## config.mk

```make
export PLATFORM = asap7
export DESIGN_NAME = uart_receive_flat
export DESIGN_NICKNAME = d
export VERILOG_FILES = /design/src/rtl/uart_pkg.sv /design/src/rtl/uart_receive_if.sv /design/src/rtl/sync_2ff.sv /design/src/rtl/uart_receive.sv /design/src/flat_wrapper.sv
export SDC_FILE = /design/constraint.sdc
export NUM_CORES = 1
export LEC_CHECK = 0
export ABC_AREA = 1
export BUFFER_PORTS_ARGS = -buffer_cell BUFx2_ASAP7_75t_R
export CAP_MARGIN = 5
export CORE_MARGIN = 1.5
export CORE_UTILIZATION = 33
export CORNER = BC
export CTS_CLUSTER_DIAMETER = 10
export DETAILED_ROUTE_END_ITERATION = 6
export PLACE_DENSITY_LB_ADDON = 0.05
export SYNTH_ARGS = -nofsm -noshare
export SYNTH_HDL_FRONTEND = slang
export SYNTH_SLANG_ARGS = --single-unit
```

## constraint.sdc

```tcl
# times in ps, capacitances in fF
create_clock -name clock -period 230 [get_ports clock]
set_input_delay 23 -clock clock [delete_from_list [all_inputs] [get_ports clock]]
set_output_delay 23 -clock clock [all_outputs]
set_load 5 [all_outputs]
```

## src/rtl/uart_pkg.sv

```systemverilog
// uart_pkg: types and constants shared by the UART receiver and transmitter.
// Contents: rx_state_t FSM encoding, DATA_BITS frame width, IDLE_LEVEL line idle value.
package uart_pkg;

  localparam int   DATA_BITS  = 8;
  localparam logic IDLE_LEVEL = 1'b1;

  typedef enum logic [2:0] {
    IDLE,
    START,
    DATA,
    PARITY,
    STOP,
    BREAK
  } rx_state_t;

endpackage

```

## src/rtl/uart_receive_if.sv

```systemverilog
// uart_receive_if: received-byte bundle from the UART receiver to its consumer.
// master: receiver drives rxdata/rxvalid/rxbusy/framing_err/parity_err; slave: consumer reads them.
interface uart_receive_if;
  import uart_pkg::*;

  logic [DATA_BITS-1:0] rxdata;
  logic                 rxvalid;
  logic                 rxbusy;
  logic                 framing_err;
  logic                 parity_err;

  modport master (
    output rxdata,
    output rxvalid,
    output rxbusy,
    output framing_err,
    output parity_err
  );

  modport slave (
    input rxdata,
    input rxvalid,
    input rxbusy,
    input framing_err,
    input parity_err
  );

endinterface

```

## src/rtl/sync_2ff.sv

```systemverilog
// sync_2ff: two-flop synchronizer for a single asynchronous input.
// Ports: clock, reset (sync, active-high), d_i async input, q_o synced output; RESET_VAL sets reset level.
module sync_2ff #(
  parameter logic RESET_VAL = 1'b0
) (
  input  logic clock,
  input  logic reset,
  input  logic d_i,
  output logic q_o
);

  logic meta_q;
  logic sync_q;

  always_ff @(posedge clock) begin
    if (reset) begin
      meta_q <= RESET_VAL;
      sync_q <= RESET_VAL;
    end else begin
      meta_q <= d_i;
      sync_q <= meta_q;
    end
  end

  assign q_o = sync_q;

endmodule

```

## src/rtl/uart_receive.sv

```systemverilog
// uart_receive: 8N1 serial receiver, mid-bit sampling, LSB first, one-cycle strobes.
// Ports: clock, reset (sync, active-high), rx serial pin, rx_if (master) byte/status bundle.
// Optional even-parity bit between data and stop when UART_RX_PARITY_EN is defined.
module uart_receive
  import uart_pkg::*;
#(
  parameter int CLOCKS_PER_BIT = 16
) (
  input  logic          clock,
  input  logic          reset,
  input  logic          rx,
  uart_receive_if.master rx_if
);

  localparam int HALF_BIT = CLOCKS_PER_BIT / 2;
  localparam int CW       = $clog2(CLOCKS_PER_BIT) + 1;

  localparam logic [CW-1:0] HALF_LAST = CW'(HALF_BIT - 1);
  localparam logic [CW-1:0] BIT_LAST  = CW'(CLOCKS_PER_BIT - 1);
  localparam logic [2:0]    IDX_LAST  = 3'(DATA_BITS - 1);

  logic rxs;

  rx_state_t            state_q, state_d;
  logic [CW-1:0]        cnt_q, cnt_d;
  logic [2:0]           bit_q, bit_d;
  logic [DATA_BITS-1:0] shift_q, shift_d;
  logic [DATA_BITS-1:0] rxdata_q, rxdata_d;
  logic                 rxvalid_q, rxvalid_d;
  logic                 ferr_q, ferr_d;
  logic                 perr_q, perr_d;
  logic                 par_bad;

  sync_2ff #(
    .RESET_VAL (IDLE_LEVEL)
  ) u_sync (
    .clock (clock),
    .reset (reset),
    .d_i   (rx),
    .q_o   (rxs)
  );

`ifdef UART_RX_PARITY_EN
  logic par_bad_q, par_bad_d;

  always_ff @(posedge clock) begin
    if (reset) par_bad_q <= 1'b0;
    else       par_bad_q <= par_bad_d;
  end

  assign par_bad = par_bad_q;
`else
  assign par_bad = 1'b0;
`endif

  always_ff @(posedge clock) begin
    if (reset) begin
      state_q   <= IDLE;
      cnt_q     <= '0;
      bit_q     <= '0;
      shift_q   <= '0;
      rxdata_q  <= '0;
      rxvalid_q <= 1'b0;
      ferr_q    <= 1'b0;
      perr_q    <= 1'b0;
    end else begin
      state_q   <= state_d;
      cnt_q     <= cnt_d;
      bit_q     <= bit_d;
      shift_q   <= shift_d;
      rxdata_q  <= rxdata_d;
      rxvalid_q <= rxvalid_d;
      ferr_q    <= ferr_d;
      perr_q    <= perr_d;
    end
  end

  always_comb begin
    state_d   = state_q;
    cnt_d     = cnt_q;
    bit_d     = bit_q;
    shift_d   = shift_q;
    rxdata_d  = rxdata_q;
    rxvalid_d = 1'b0;
    ferr_d    = 1'b0;
    perr_d    = 1'b0;
`ifdef UART_RX_PARITY_EN
    par_bad_d = par_bad_q;
`endif
    unique case (state_q)
      IDLE: begin
        if (rxs != IDLE_LEVEL) begin
          state_d = START;
          cnt_d   = '0;
        end
      end
      START: begin
        if (cnt_q == HALF_LAST) begin
          cnt_d   = '0;
          bit_d   = '0;
          // a start bit that is gone by mid-bit was a glitch
          state_d = rxs ? IDLE : DATA;
        end else begin
          cnt_d = cnt_q + 1'b1;
        end
      end
      DATA: begin
        if (cnt_q == BIT_LAST) begin
          cnt_d          = '0;
          shift_d[bit_q] = rxs;
          if (bit_q == IDX_LAST) begin
            bit_d = '0;
`ifdef UART_RX_PARITY_EN
            state_d = PARITY;
`else
            state_d = STOP;
`endif
          end else begin
            bit_d = bit_q + 1'b1;
          end
        end else begin
          cnt_d = cnt_q + 1'b1;
        end
      end
      PARITY: begin
`ifdef UART_RX_PARITY_EN
        if (cnt_q == BIT_LAST) begin
          cnt_d     = '0;
          par_bad_d = rxs ^ (^shift_q);
          state_d   = STOP;
        end else begin
          cnt_d = cnt_q + 1'b1;
        end
`else
        state_d = IDLE;
`endif
      end
      STOP: begin
        if (cnt_q == BIT_LAST) begin
          cnt_d   = '0;
          // leave at mid-stop so a back-to-back start edge is seen
          state_d = IDLE;
          if (!rxs) begin
            ferr_d  = 1'b1;
            state_d = BREAK;
          end else if (par_bad) begin
            perr_d = 1'b1;
          end else begin
            rxvalid_d = 1'b1;
            rxdata_d  = shift_q;
          end
        end else begin
          cnt_d = cnt_q + 1'b1;
        end
      end
      BREAK: begin
        if (rxs) state_d = IDLE;
      end
      default: begin
        state_d = IDLE;
      end
    endcase
  end

  assign rx_if.rxdata      = rxdata_q;
  assign rx_if.rxvalid     = rxvalid_q;
  assign rx_if.rxbusy      = (state_q != IDLE);
  assign rx_if.framing_err = ferr_q;
  assign rx_if.parity_err  = perr_q;

endmodule
```

## src/flat_wrapper.sv

```systemverilog
// flat-port wrapper written by rule: the top's interface ports become plain ports
module uart_receive_flat import uart_pkg::*;
#(
  parameter int CLOCKS_PER_BIT = 16
)
  (clock, reset, rx, rx_if_rxdata, rx_if_rxvalid, rx_if_rxbusy, rx_if_framing_err, rx_if_parity_err);
  uart_receive_if rx_if_i ();
  input  logic clock;
  input  logic reset;
  input  logic rx;
  output wire logic [$bits(rx_if_i.rxdata)-1:0] rx_if_rxdata;
  output wire logic [$bits(rx_if_i.rxvalid)-1:0] rx_if_rxvalid;
  output wire logic [$bits(rx_if_i.rxbusy)-1:0] rx_if_rxbusy;
  output wire logic [$bits(rx_if_i.framing_err)-1:0] rx_if_framing_err;
  output wire logic [$bits(rx_if_i.parity_err)-1:0] rx_if_parity_err;
  assign rx_if_rxdata = rx_if_i.rxdata;
  assign rx_if_rxvalid = rx_if_i.rxvalid;
  assign rx_if_rxbusy = rx_if_i.rxbusy;
  assign rx_if_framing_err = rx_if_i.framing_err;
  assign rx_if_parity_err = rx_if_i.parity_err;
  uart_receive #(.CLOCKS_PER_BIT(CLOCKS_PER_BIT)) u_core (.clock(clock), .reset(reset), .rx(rx), .rx_if(rx_if_i));
endmodule
```

Word-level counts from Yosys, hierarchy flattened. Cells that the tools add are included. W data, S select, Z words.

Equality and inequality tests: 13. Mux-type cells: 22. $add $sub $neg: 2. Bitwise logic cells: 2. Magnitude comparators: 2. Reductions and logical operators: 12.

Operator list (number): $mux W3 (10); $mux W5 (3); $pmux W3 S5 (1); $pmux W5 S3 (1); $eq A3 B3 Y1 const B (3); $bwmux W8 (1); $ne A2 B1 Y1 const B (4); $pmux W3 S2 (1); $reduce_and A3 Y1 (2); $reduce_and A6 Y1 (1); $reduce_bool A3 Y1 (2); $add A5 B1 Y5 const B (1); $eq A5 B3 Y1 const B (1); $eq A5 B4 Y1 const B (1); $lt A3 B4 Y1 const B (1); $ne A2 B2 Y1 const B (2); $reduce_and A2 Y1 (2); $add A3 B1 Y3 const B (1); $demux W1 S3 (1); $eq A3 B1 Y1 const B (1); $eq A3 B2 Y1 const B (1); $ge A3 B1 Y1 const B (1); $logic_not A3 Y1 (1); $mux W1 (3); other kinds (6) (7).

Output and inout bits: 12. Register bits: 31. Input port bits: 3. Logic and storage cells: 62.

Logic depth before layout (Yosys ltp). Gate-level depths: netlist of run 1.

Depth in word-level cells: 5. Mapped depth: 8. Gate-level depth less buffers: 7.

Hierarchy. Synthesis of run 1 repeated with hierarchy kept, for this count alone.

Cells, all modules: 206. Area, all modules: 26.127 µm².

Modules (own cells, without submodules): uart_receive (seq. area each 8.456 µm², area each 25.223 µm², cells an instance 199, instances 1); sync_2ff (seq. area each 0.583 µm², area each 0.904 µm², cells an instance 7, instances 1).

Least setup slack after synthesis of run 1. No wires, ideal clock.

Kind: register to register. Start: reg u_core.cnt_q[0]. End: reg u_core.cnt_q[2]. Library setup time: 15.2 ps. Data required time: 214.8 ps. Clock period less this slack: 190.0 ps. Path slack: 40.0 ps. Stages on the path, launching flop included: 8. Path buffers: 0. Arrival time: 174.8 ps. Cells stage by stage: DFFHQNx1 > NOR2x2 > NAND2x2 > OAI21x1 > NAND2x2 > NAND2x1 > AO21x2 > NOR2x2.

Word-level cells in the longest chain between the ends: 3. Elaborated cells on any way between the ends: 6. Classes of those cells: add/sub: 1; eq/ne: 2; mux: 3.

Ends and longest elaborated chain: start: declaration (RTL line uart_receive.sv:25) `logic [CW-1:0] cnt_q, cnt_d;`; start signal: assignment (RTL line uart_receive.sv:68) `cnt_q <= cnt_d;`; $add A5 B1 Y5, or another cell as far along (RTL line uart_receive.sv:104, uart_receive.sv:122, uart_receive.sv:153); $mux W5 (on tied branches) (RTL line uart_receive.sv:98, uart_receive.sv:108, uart_receive.sv:139); $pmux W5 S3 (*) (RTL line uart_receive.sv:90) `unique case (state_q)`.

Mark *: on every way between the ends. The rest lies on a longest branch, timed or not. A chain may end at the register's enable or synchronous reset.

Worst setup path in the final report of run 1.
Start: reg u_core.cnt_q[0]. End: reg u_core.shift_q[6].

Word-level cells in the longest chain between the ends: 2.

Ends and longest elaborated chain: $eq A5 B4 Y1 (RTL line uart_receive.sv:108) `if (cnt_q == BIT_LAST) begin`; $reduce_and A2 Y1 (no line); end signal: assignment (RTL line uart_receive.sv:70) `shift_q <= shift_d;`; end: declaration (RTL line uart_receive.sv:27) `logic [DATA_BITS-1:0] shift_q, shift_d;`.

Every way passes these cells.

==> impl_metrics.py, run 1 <==
metrics = {
    "final_layout": {
        "n_antenna_cell": 0,
        "final_common_cell": "DFFHQNx1",
        "drive_gt1_share_pct": 27.4,
        "area_delta_synth_final_pct": 12.6,
        "nNetsFinal": 225,
        "final_cell_mix": "DFFHQNx1, AOI21x1, INVx1, BUFx2, NOR2x1",
    },
    "worst_setup_path": {
        "cp.buffers_inverters": 0,
        "cp_common_cell": "NOR2x2",
        "critPathRequiredTime_ps": 258,
        "critical_path_arrival_ps": 229,
        "crit_path_end_kind": "flop",
        "critical_path.startpoint_type": "flop",
        "cp_slowest_stage_delay_ps": 55,
        "path_class": "reg -> reg",
        "crit_chain": "NOR2x2, NAND2x2, NOR2x2, NAND2x2, NOR2x2, AO21x1, AOI21x1",
        "slowest_stage": "DFFHQNx1",
        "critical-path-top-delay-family": "simple AND/OR/NAND/NOR gates",
        "crit_path_max_fanout": 9,
    },
    "worst_hold_path": {
        "hp-class": "in -> reg",
    },
    "clocking": {
        "clk_path_buf_depth": 2,
        "clk_latency_ps": 38,
        "ctsResizeCount": 0,
        "cts_setup_buffers": 0,
        "cts_buffers": 5,
        "ctsHoldBuffers": 1,
        "clock_sinks": 31,
        "cts_tree": "done",
        "clk_pin_slew_ps": 23,
        "htreeDepth": 2,
        "cts_root_buf": "BUFx2",
    },
    "timing": {
        "rsz0062_at_grt": "false",
        "setup_violations": 0,
        "hold_violations": 0,
        "max_slew.worst_pin.slew_ps": 59.9,
        "setup_slack_ps": 28.8,
        "fin_crit_ps": 201,
        "fmax_mhz": 4970,
        "finalCritPeriodShare_pct": 87.5,
        "skew_ps": 3.07,
        "tns_ps": 0,
        "slew_headroom_pct": 81.3,
        "report.final.slew_viol_count": 0,
    },
    "synthesis": {
        "syn_inst": 206,
        "synth_fp_nets": 209,
        "synth_seq_area_share_pct": 34.3,
        "syn_area_per_cell_um2": 0.128,
        "synth.distinct_cells": 25,
        "synth_warnings": 1,
        "synthesis.area_um2": 26.3,
        "synth.top_cell.area_share_pct": 34.3,
        "ys_ff_latch": 31,
        "synth_largest_area_cell": "DFFHQNx1",
        "yosys-top-cells-area": "DFFHQNx1, AOI21x1, NAND3x1",
    },
    "placement": {
        "dp_hpwl_um": 342,
        "place_ws_ps": 30.0,
        "gp_congestion": 0.494,
        "io_buffer_count": 13,
    },
    "floorplanning": {
        "die_area_um2": 142,
        "io-pin-count": 15,
        "coreArea_um2": 77.0,
        "die_y_um": 11.9,
        "start_util_pct": 34.2,
        "die_w_um": 11.9,
        "num_rows": 32,
    },
    "global_routing": {
        "grt_start_max_net_pins": 18,
        "grt_usage_pct": 4.24,
        "grt_overflow_total": 0,
        "grt_pass1_wl_um": 759,
        "grt_pass1_vias": 1593,
    },
    "drt": {
        "viasPerCell": 5.71,
        "wl_per_cell_um": 1.57,
        "drc_errors": 0,
        "wl_m2_um": 205,
        "wl_m3_um": 219,
        "ant_nets": 0,
        "drt_pass1_iterations": 2,
        "dr_total_vias": 1640,
        "drt-total-wl_um": 452,
        "wl_m4_um": 21,
        "drtIter0Drc": 58,
    },
    "pwr": {
        "irDropWorstVdd_uv": 4500,
        "powerDensity_nw_per_um2": 16200,
        "finalPower_w": 0.000479,
        "p_leak_nw": 17.9,
    },
    "status": {
        "status": "completed",
    },
    "run": {
        "cap_violations": 0,
    },
}
-- per-stage QoR --
stage	std cells	hold WS [ps]	utilization (%)	area [µm²]
2_1_floorplan	206	27.6	-	26.3
5_1_grt	287	6.89	38.5	29.7
3_5_place_dp	278	31.1	37.1	28.5
6_report	287	8.03	38.5	29.7
3_3_place_gp	278	30.9	37.1	28.5
4_1_cts	287	7.79	38.5	29.7
-- metal layers --
metal,GRT usage (%),vias up,part of all wire [%]
M1,-,699,-
M7,0,-,0
M2,9.95,894,45
M4,1.55,12,4.6
M3,8.06,35,48
M5,1.06,0,1.3
M6,0,0,0
-- synthesized netlist by cell type (all sizes together) --
library cell and number:
DFFHQN 31, AOI21 30, INV 27, NOR2 22
NAND2 20, AO21 14, BUF 13, OA21 10
NAND3 9, OAI21 8, OR4 5, AND2 4
AND3 4, OR2 2, XOR2 2, AND4 1
AOI211 1, OR5 1, TIELO 1, XNOR2 1
-- power breakdown --
| part | total [W] | leakage (nW) | switching, W | internal, W |
|---|---|---|---|---|
| Sequential | 0.000214 | 5.05 | 0.00000627 | 0.000208 |
| Clock | 0.000184 | 0.848 | 0.0000762 | 0.000108 |
| Combinational | 0.0000811 | 12.0 | 0.0000535 | 0.0000276 |
-- state kept, by name (all words and copies together), names as in the netlist --
signal                    flops
u_core.rx_if.framing_err      1
u_core.bit_q                  3
u_core.u_sync.q_o             1
u_core.rx_if.rxdata           8
u_core.cnt_q                  5
u_core.rx_if.rxvalid          1
u_core.state_q                3
u_core.shift_q                8
u_core.u_sync.meta_q          1
-- path summary, 6_finish.rpt --
| path | start | to | slack [ps] | cells past startpoint |
|---|---|---|---|---|
| worst max-delay path | u_core.cnt_q[0] | u_core.shift_q[6] | 29 | 7 |
| worst min-delay path | reset | u_core.cnt_q[1] | 8 | 2 |
| worst max register to register | u_core.cnt_q[0] | u_core.shift_q[6] | 29 | 7 |
| worst min register to register | u_core.u_sync.meta_q | u_core.u_sync.q_o | 31 | 1 |
-- final cells by class --
type                            count  area [µm²]
Clock buffer                        8        1.04
Fill cell                         401        47.3
Inverter                           27        1.18
Multi-Input combinational cell    134        14.7
Sequential cell                    31        9.04
Tap cell                           64        1.87
Tie cell                            1      0.0437
Timing Repair Buffer               22        1.78
-- cells by family (layout without fill, tap and decap cells) --
kind of cell	Yosys count	in the layout	share of synthesized area [%]
simple gates	68	68	28.0
compound gates	63	63	26.1
buf+inv	40	57	9.63
flops	31	31	34.3
xor+xnor	3	3	1.83
other cells	1	1	0.166
Power figures use the tool's default switching activity.
==> inputs of run 2 (changes only) <==
--- a/config.mk
+++ b/config.mk
@@ -13,7 +13,7 @@
 export CORNER = BC
 export CTS_CLUSTER_DIAMETER = 10
 export DETAILED_ROUTE_END_ITERATION = 6
-export PLACE_DENSITY_LB_ADDON = 0.05
+export PLACE_DENSITY = 0.48
 export SYNTH_ARGS = -nofsm -noshare
 export SYNTH_HDL_FRONTEND = slang
 export SYNTH_SLANG_ARGS = --single-unit
==> constraint.sdc (replaced) <==
# times in ps, capacitances in fF
create_clock -name clock -period 250 [get_ports clock]
set_input_delay 25 -clock clock [delete_from_list [all_inputs] [get_ports clock]]
set_output_delay 25 -clock clock [all_outputs]
set_load 5 [all_outputs]
==> impl_metrics.py, run 2 (same netlist as run 1, synthesis figures left out) <==
metrics = {
    "final_layout": {
        "area_delta_synth_final_pct": 11.2,
        "nNetsFinal": 225,
        "num-fill-cells": 401,
        "final_common_cell": "DFFHQNx1",
        "final_cell_mix": "DFFHQNx1, AOI21x1, INVx1, BUFx2, NOR2x1",
        "drive_gt1_share_pct": 27.0,
        "multi_input_area_um2": 14.7,
        "n_antenna_cell": 0,
        "seq_area_um2": 9.04,
        "post-route-cell-area_um2": 29.3,
    },
    "global_routing": {
        "grt_pass1_vias": 1583,
        "grt_pass1_wl_um": 729,
        "grt_start_max_net_pins": 25,
        "grt_usage_pct": 4.06,
        "grt_overflow_total": 0,
    },
    "timing": {
        "rsz0062_at_grt": "false",
        "setup_slack_ps": 50.5,
        "setup_violations": 0,
        "tns_ps": 0,
        "skew_ps": 3.46,
        "fin_crit_ps": 200,
        "finalCritPeriodShare_pct": 79.8,
        "fmax_mhz": 5010,
        "hold_violations": 0,
        "max_slew.worst_pin.slew_ps": 105,
        "slew_headroom_pct": 67.1,
        "report.final.slew_viol_count": 0,
        "holdWs_ps": 11.0,
    },
    "drt": {
        "dr_total_vias": 1643,
        "drt_pass1_iterations": 2,
        "drc_errors": 0,
        "viasPerCell": 5.74,
        "drt-total-wl_um": 432,
        "wl_per_cell_um": 1.51,
        "drtIter0Drc": 22,
        "ant_nets": 0,
    },
    "worst_setup_path": {
        "cp-startpoint": "u_core.state_q[2]",
        "rr_worst_depth": 6,
        "critPathRequiredTime_ps": 275,
        "critical_path_arrival_ps": 225,
        "rrSetupSlack_ps": 50,
        "path_class": "reg -> reg",
        "crit_path_max_fanout": 9,
        "crit_path_end_kind": "flop",
        "reg2reg_to": "u_core.shift_q[6]",
        "crit_end": "u_core.shift_q[6]",
        "r2r-start": "u_core.state_q[2]",
        "critical_path.startpoint_type": "flop",
    },
    "pwr": {
        "powerDensity_nw_per_um2": 13700,
        "irDropWorstVdd_uv": 3280,
        "p_leak_nw": 17.5,
    },
    "placement": {
        "io_buffer_count": 13,
        "post_dp_cell_area_um2": 28.5,
        "place_ws_ps": 52.7,
        "dp_hpwl_um": 323,
        "gp_congestion": 0.536,
    },
    "clocking": {
        "cts_root_buf": "BUFx2",
        "htreeDepth": 2,
        "cts_buffers": 5,
        "cts_tree": "done",
        "clk_latency_ps": 38,
        "ctsResizeCount": 0,
        "clock_sinks": 31,
        "clk_pin_slew_ps": 23,
        "clk_path_buf_depth": 2,
    },
    "worst_hold_path": {
        "hp-class": "in -> reg",
    },
    "floorplanning": {
        "die_y_um": 11.9,
        "die_area_um2": 142,
        "io-pin-count": 15,
        "die_w_um": 11.9,
        "coreArea_um2": 77.0,
        "num_rows": 32,
        "start_util_pct": 34.2,
    },
    "run": {
        "cap_violations": 0,
    },
    "status": {
        "status": "completed",
    },
}
run 2: changes by cell type in the layout (fill, tap and decap cells not counted), sizes merged:
cell / before / now
BUF: 30 / 29
run 2: worst min-delay path by stage:
| stage | start | endpoint | slack, ps | depth (start not counted) |
|---|---|---|---|---|
| after floorplan | rx | u_core.u_sync.meta_q | 30 | 1 |
| after global placement | u_core.u_sync.meta_q | u_core.u_sync.q_o | 31 | 1 |
| after detailed placement | u_core.u_sync.meta_q | u_core.u_sync.q_o | 31 | 1 |
| after CTS | rx | u_core.u_sync.meta_q | 10 | 3 |
| after global routing | rx | u_core.u_sync.meta_q | 9 | 3 |
| final | rx | u_core.u_sync.meta_q | 11 | 3 |
run 2: report_power, final:
group / internal, W / leakage (nW) / switching, W
clock network: 0.0000634 / 0.533 / 0.0000650
logic: 0.0000255 / 11.9 / 0.0000489
registers: 0.000191 / 5.05 / 0.00000567
run 2: metrics by stage:
step	total power, W	util [%]	std cells
final	0.000400	38.0	286
after global routing	0.000414	38.0	286
after CTS	0.000404	38.0	286
after detailed placement	0.000279	37.0	278
after global placement	0.000279	37.0	278
after floorplan	0.000271	-	206
run 2: timing repair:
action                    in CTS  in global routing
hold endpoints to repair       1                  0
setup buffers                  0                  0
hold buffers                   1                  0
run 2: metal layers:
| layer | wire length (µm) | global-route usage [%] | vias up |
|---|---|---|---|
| M6 | 0 | 0 | 0 |
| M7 | 0 | 0 | - |
| M5 | 10 | 1.24 | 0 |
| M4 | 25 | 1.52 | 14 |
| M2 | 206 | 10.1 | 882 |
| M3 | 189 | 7.05 | 49 |
| M1 | - | - | 698 |
run 2: layout make-up:
class	count	area share [%]
clock buffers	7	2.44
inverters	27	4.03
multi-input cells	134	50.2
flip-flops and latches	31	30.9
well taps	64	6.37
tie cells	1	0.149
repair buffers	22	5.88
run 2: worst max-delay path: stages (launching register included):
cell and delay [ps]:
DFFHQNx1 58, NAND2x1 19, NOR2x1 22, NAND2x2 32, NOR2x2 21, AO21x1 21
AOI21x1 9
==> inputs of run 3 (changes only) <==
==> constraint.sdc (replaced) <==
# times in ps, capacitances in fF
create_clock -name clock -period 202 [get_ports clock]
set_input_delay 20.2 -clock clock [delete_from_list [all_inputs] [get_ports clock]]
set_output_delay 20.2 -clock clock [all_outputs]
set_load 5 [all_outputs]
==> impl_metrics.py, run 3 (same netlist as run 1, synthesis figures left out) <==
metrics = {
    "status": {
        "status": "completed",
    },
    "timing": {
        "fin_crit_ps": 192,
        "finalCritPeriodShare_pct": 95.2,
        "tns_ps": 0,
        "skew_ps": 2.96,
        "hold_violations": 0,
        "report.final.slew_viol_count": 0,
        "setup_violations": 0,
        "rsz0062_at_grt": "false",
        "max_slew.worst_pin.slew_ps": 51.4,
        "setup_slack_ps": 9.67,
        "fmax_mhz": 5200,
        "slew_headroom_pct": 83.9,
    },
    "floorplanning": {
        "die_y_um": 11.9,
        "io-pin-count": 15,
        "num_rows": 32,
        "die_w_um": 11.9,
        "start_util_pct": 34.2,
        "die_area_um2": 142,
        "coreArea_um2": 77.0,
    },
    "final_layout": {
        "area_delta_synth_final_pct": 14.7,
        "post-route-cell-area_um2": 30.2,
        "final_common_cell": "DFFHQNx1",
        "nNetsFinal": 234,
        "num-fill-cells": 418,
        "final_cell_mix": "DFFHQNx1, AOI21x1, INVx1, BUFx2, NOR2x1",
        "n_antenna_cell": 0,
        "stdcell_count": 296,
        "multi_input_area_um2": 14.7,
        "seq_area_um2": 9.04,
        "drive_gt1_share_pct": 30.2,
    },
    "placement": {
        "io_buffer_count": 13,
        "dp_cells": 286,
        "gp_congestion": 0.526,
        "post_dp_cell_area_um2": 29.3,
        "place_ws_ps": 9.44,
        "dp_hpwl_um": 341,
    },
    "drt": {
        "drt_pass1_iterations": 2,
        "drc_errors": 0,
        "ant_nets": 0,
        "dr_total_vias": 1653,
        "wl_per_cell_um": 1.51,
        "viasPerCell": 5.58,
        "drtIter0Drc": 51,
        "drt-total-wl_um": 446,
    },
    "worst_setup_path": {
        "critical_path.startpoint_type": "flop",
        "r2r-start": "u_core.state_q[2]",
        "cp-startpoint": "u_core.state_q[2]",
        "path_class": "reg -> reg",
        "crit_path_end_kind": "flop",
        "crit_path_max_fanout": 9,
        "critical_path_arrival_ps": 221,
        "critPathRequiredTime_ps": 230,
    },
    "global_routing": {
        "grt_pass1_wl_um": 737,
        "grt_usage_pct": 4.20,
        "grt_overflow_total": 0,
        "grt_start_max_net_pins": 18,
        "grt_pass1_vias": 1545,
    },
    "clocking": {
        "cts_root_buf": "BUFx2",
        "clock_sinks": 31,
        "ctsResizeCount": 0,
        "cts_buffers": 5,
        "clk_latency_ps": 37,
        "cts_tree": "done",
        "clk_pin_slew_ps": 21,
        "clk_path_buf_depth": 2,
        "htreeDepth": 2,
        "cts_setup_buffers": 0,
    },
    "run": {
        "cap_violations": 0,
    },
    "pwr": {
        "irDropWorstVdd_uv": 3900,
        "p_leak_nw": 18.6,
        "powerDensity_nw_per_um2": 16600,
        "finalPower_w": 0.000501,
    },
    "worst_hold_path": {
        "hp-start": "rx",
        "hp-class": "in -> reg",
    },
}
-- run 3: changes by cell type in the layout (fill, tap and decap cells not counted), sizes merged --
cell / change
BUF: +10
-- run 3: path summary, 6_finish.rpt --
kind,endpoint,slack [ps],cells after the start
max reg2reg,u_core.shift_q[6],10,6
min,u_core.u_sync.meta_q,7,3
max,u_core.shift_q[6],10,6
min reg2reg,u_core.u_sync.q_o,31,1
-- run 3: cell type report --
type	instances	area share, %
flip-flops and latches	31	29.9
clock buffers	8	2.46
tie cells	1	0.145
multi-input cells	134	48.7
inverters	27	3.91
repair buffers	31	8.64
well taps	64	6.18
-- run 3: report_power, final --
group          switching, W  internal (W)
sequential       0.00000591      0.000237
clock             0.0000807     0.0000790
combinational     0.0000623     0.0000366
total              0.000149      0.000352
-- run 3: worst max-delay path, cell delays in order, from the launching register on --
cell      delay, ps
DFFHQNx1         58
NAND2x1          20
NOR2x1           21
NAND2x2          31
NOR2x2           21
AO21x1           21
AOI21x1           9
-- run 3: per-stage QoR --
stage / hold WS (ps) / util [%]
3_5_place_dp: 30.7 / 38.1
6_report: 6.54 / 39.2
5_1_grt: 6.28 / 39.2
3_3_place_gp: 30.5 / 38.1
2_1_floorplan: 24.8 / -
4_1_cts: 5.81 / 39.2
-- run 3: timing repair --
| action | in CTS | in global routing |
|---|---|---|
| endpoints found under the hold margin | 3 | 0 |
| endpoints found under the setup margin | 0 | 0 |
| hold buffers | 2 | 0 |
-- run 3: metal layers --
layer / up-vias / routed length (µm) / GRT usage, %
M6: 0 / 0 / 0
M7: - / 0 / 0
M1: 717 / - / -
M4: 13 / 20 / 1.52
M3: 38 / 204 / 7.56
M5: 0 / 10 / 1.44
M2: 885 / 210 / 10.0
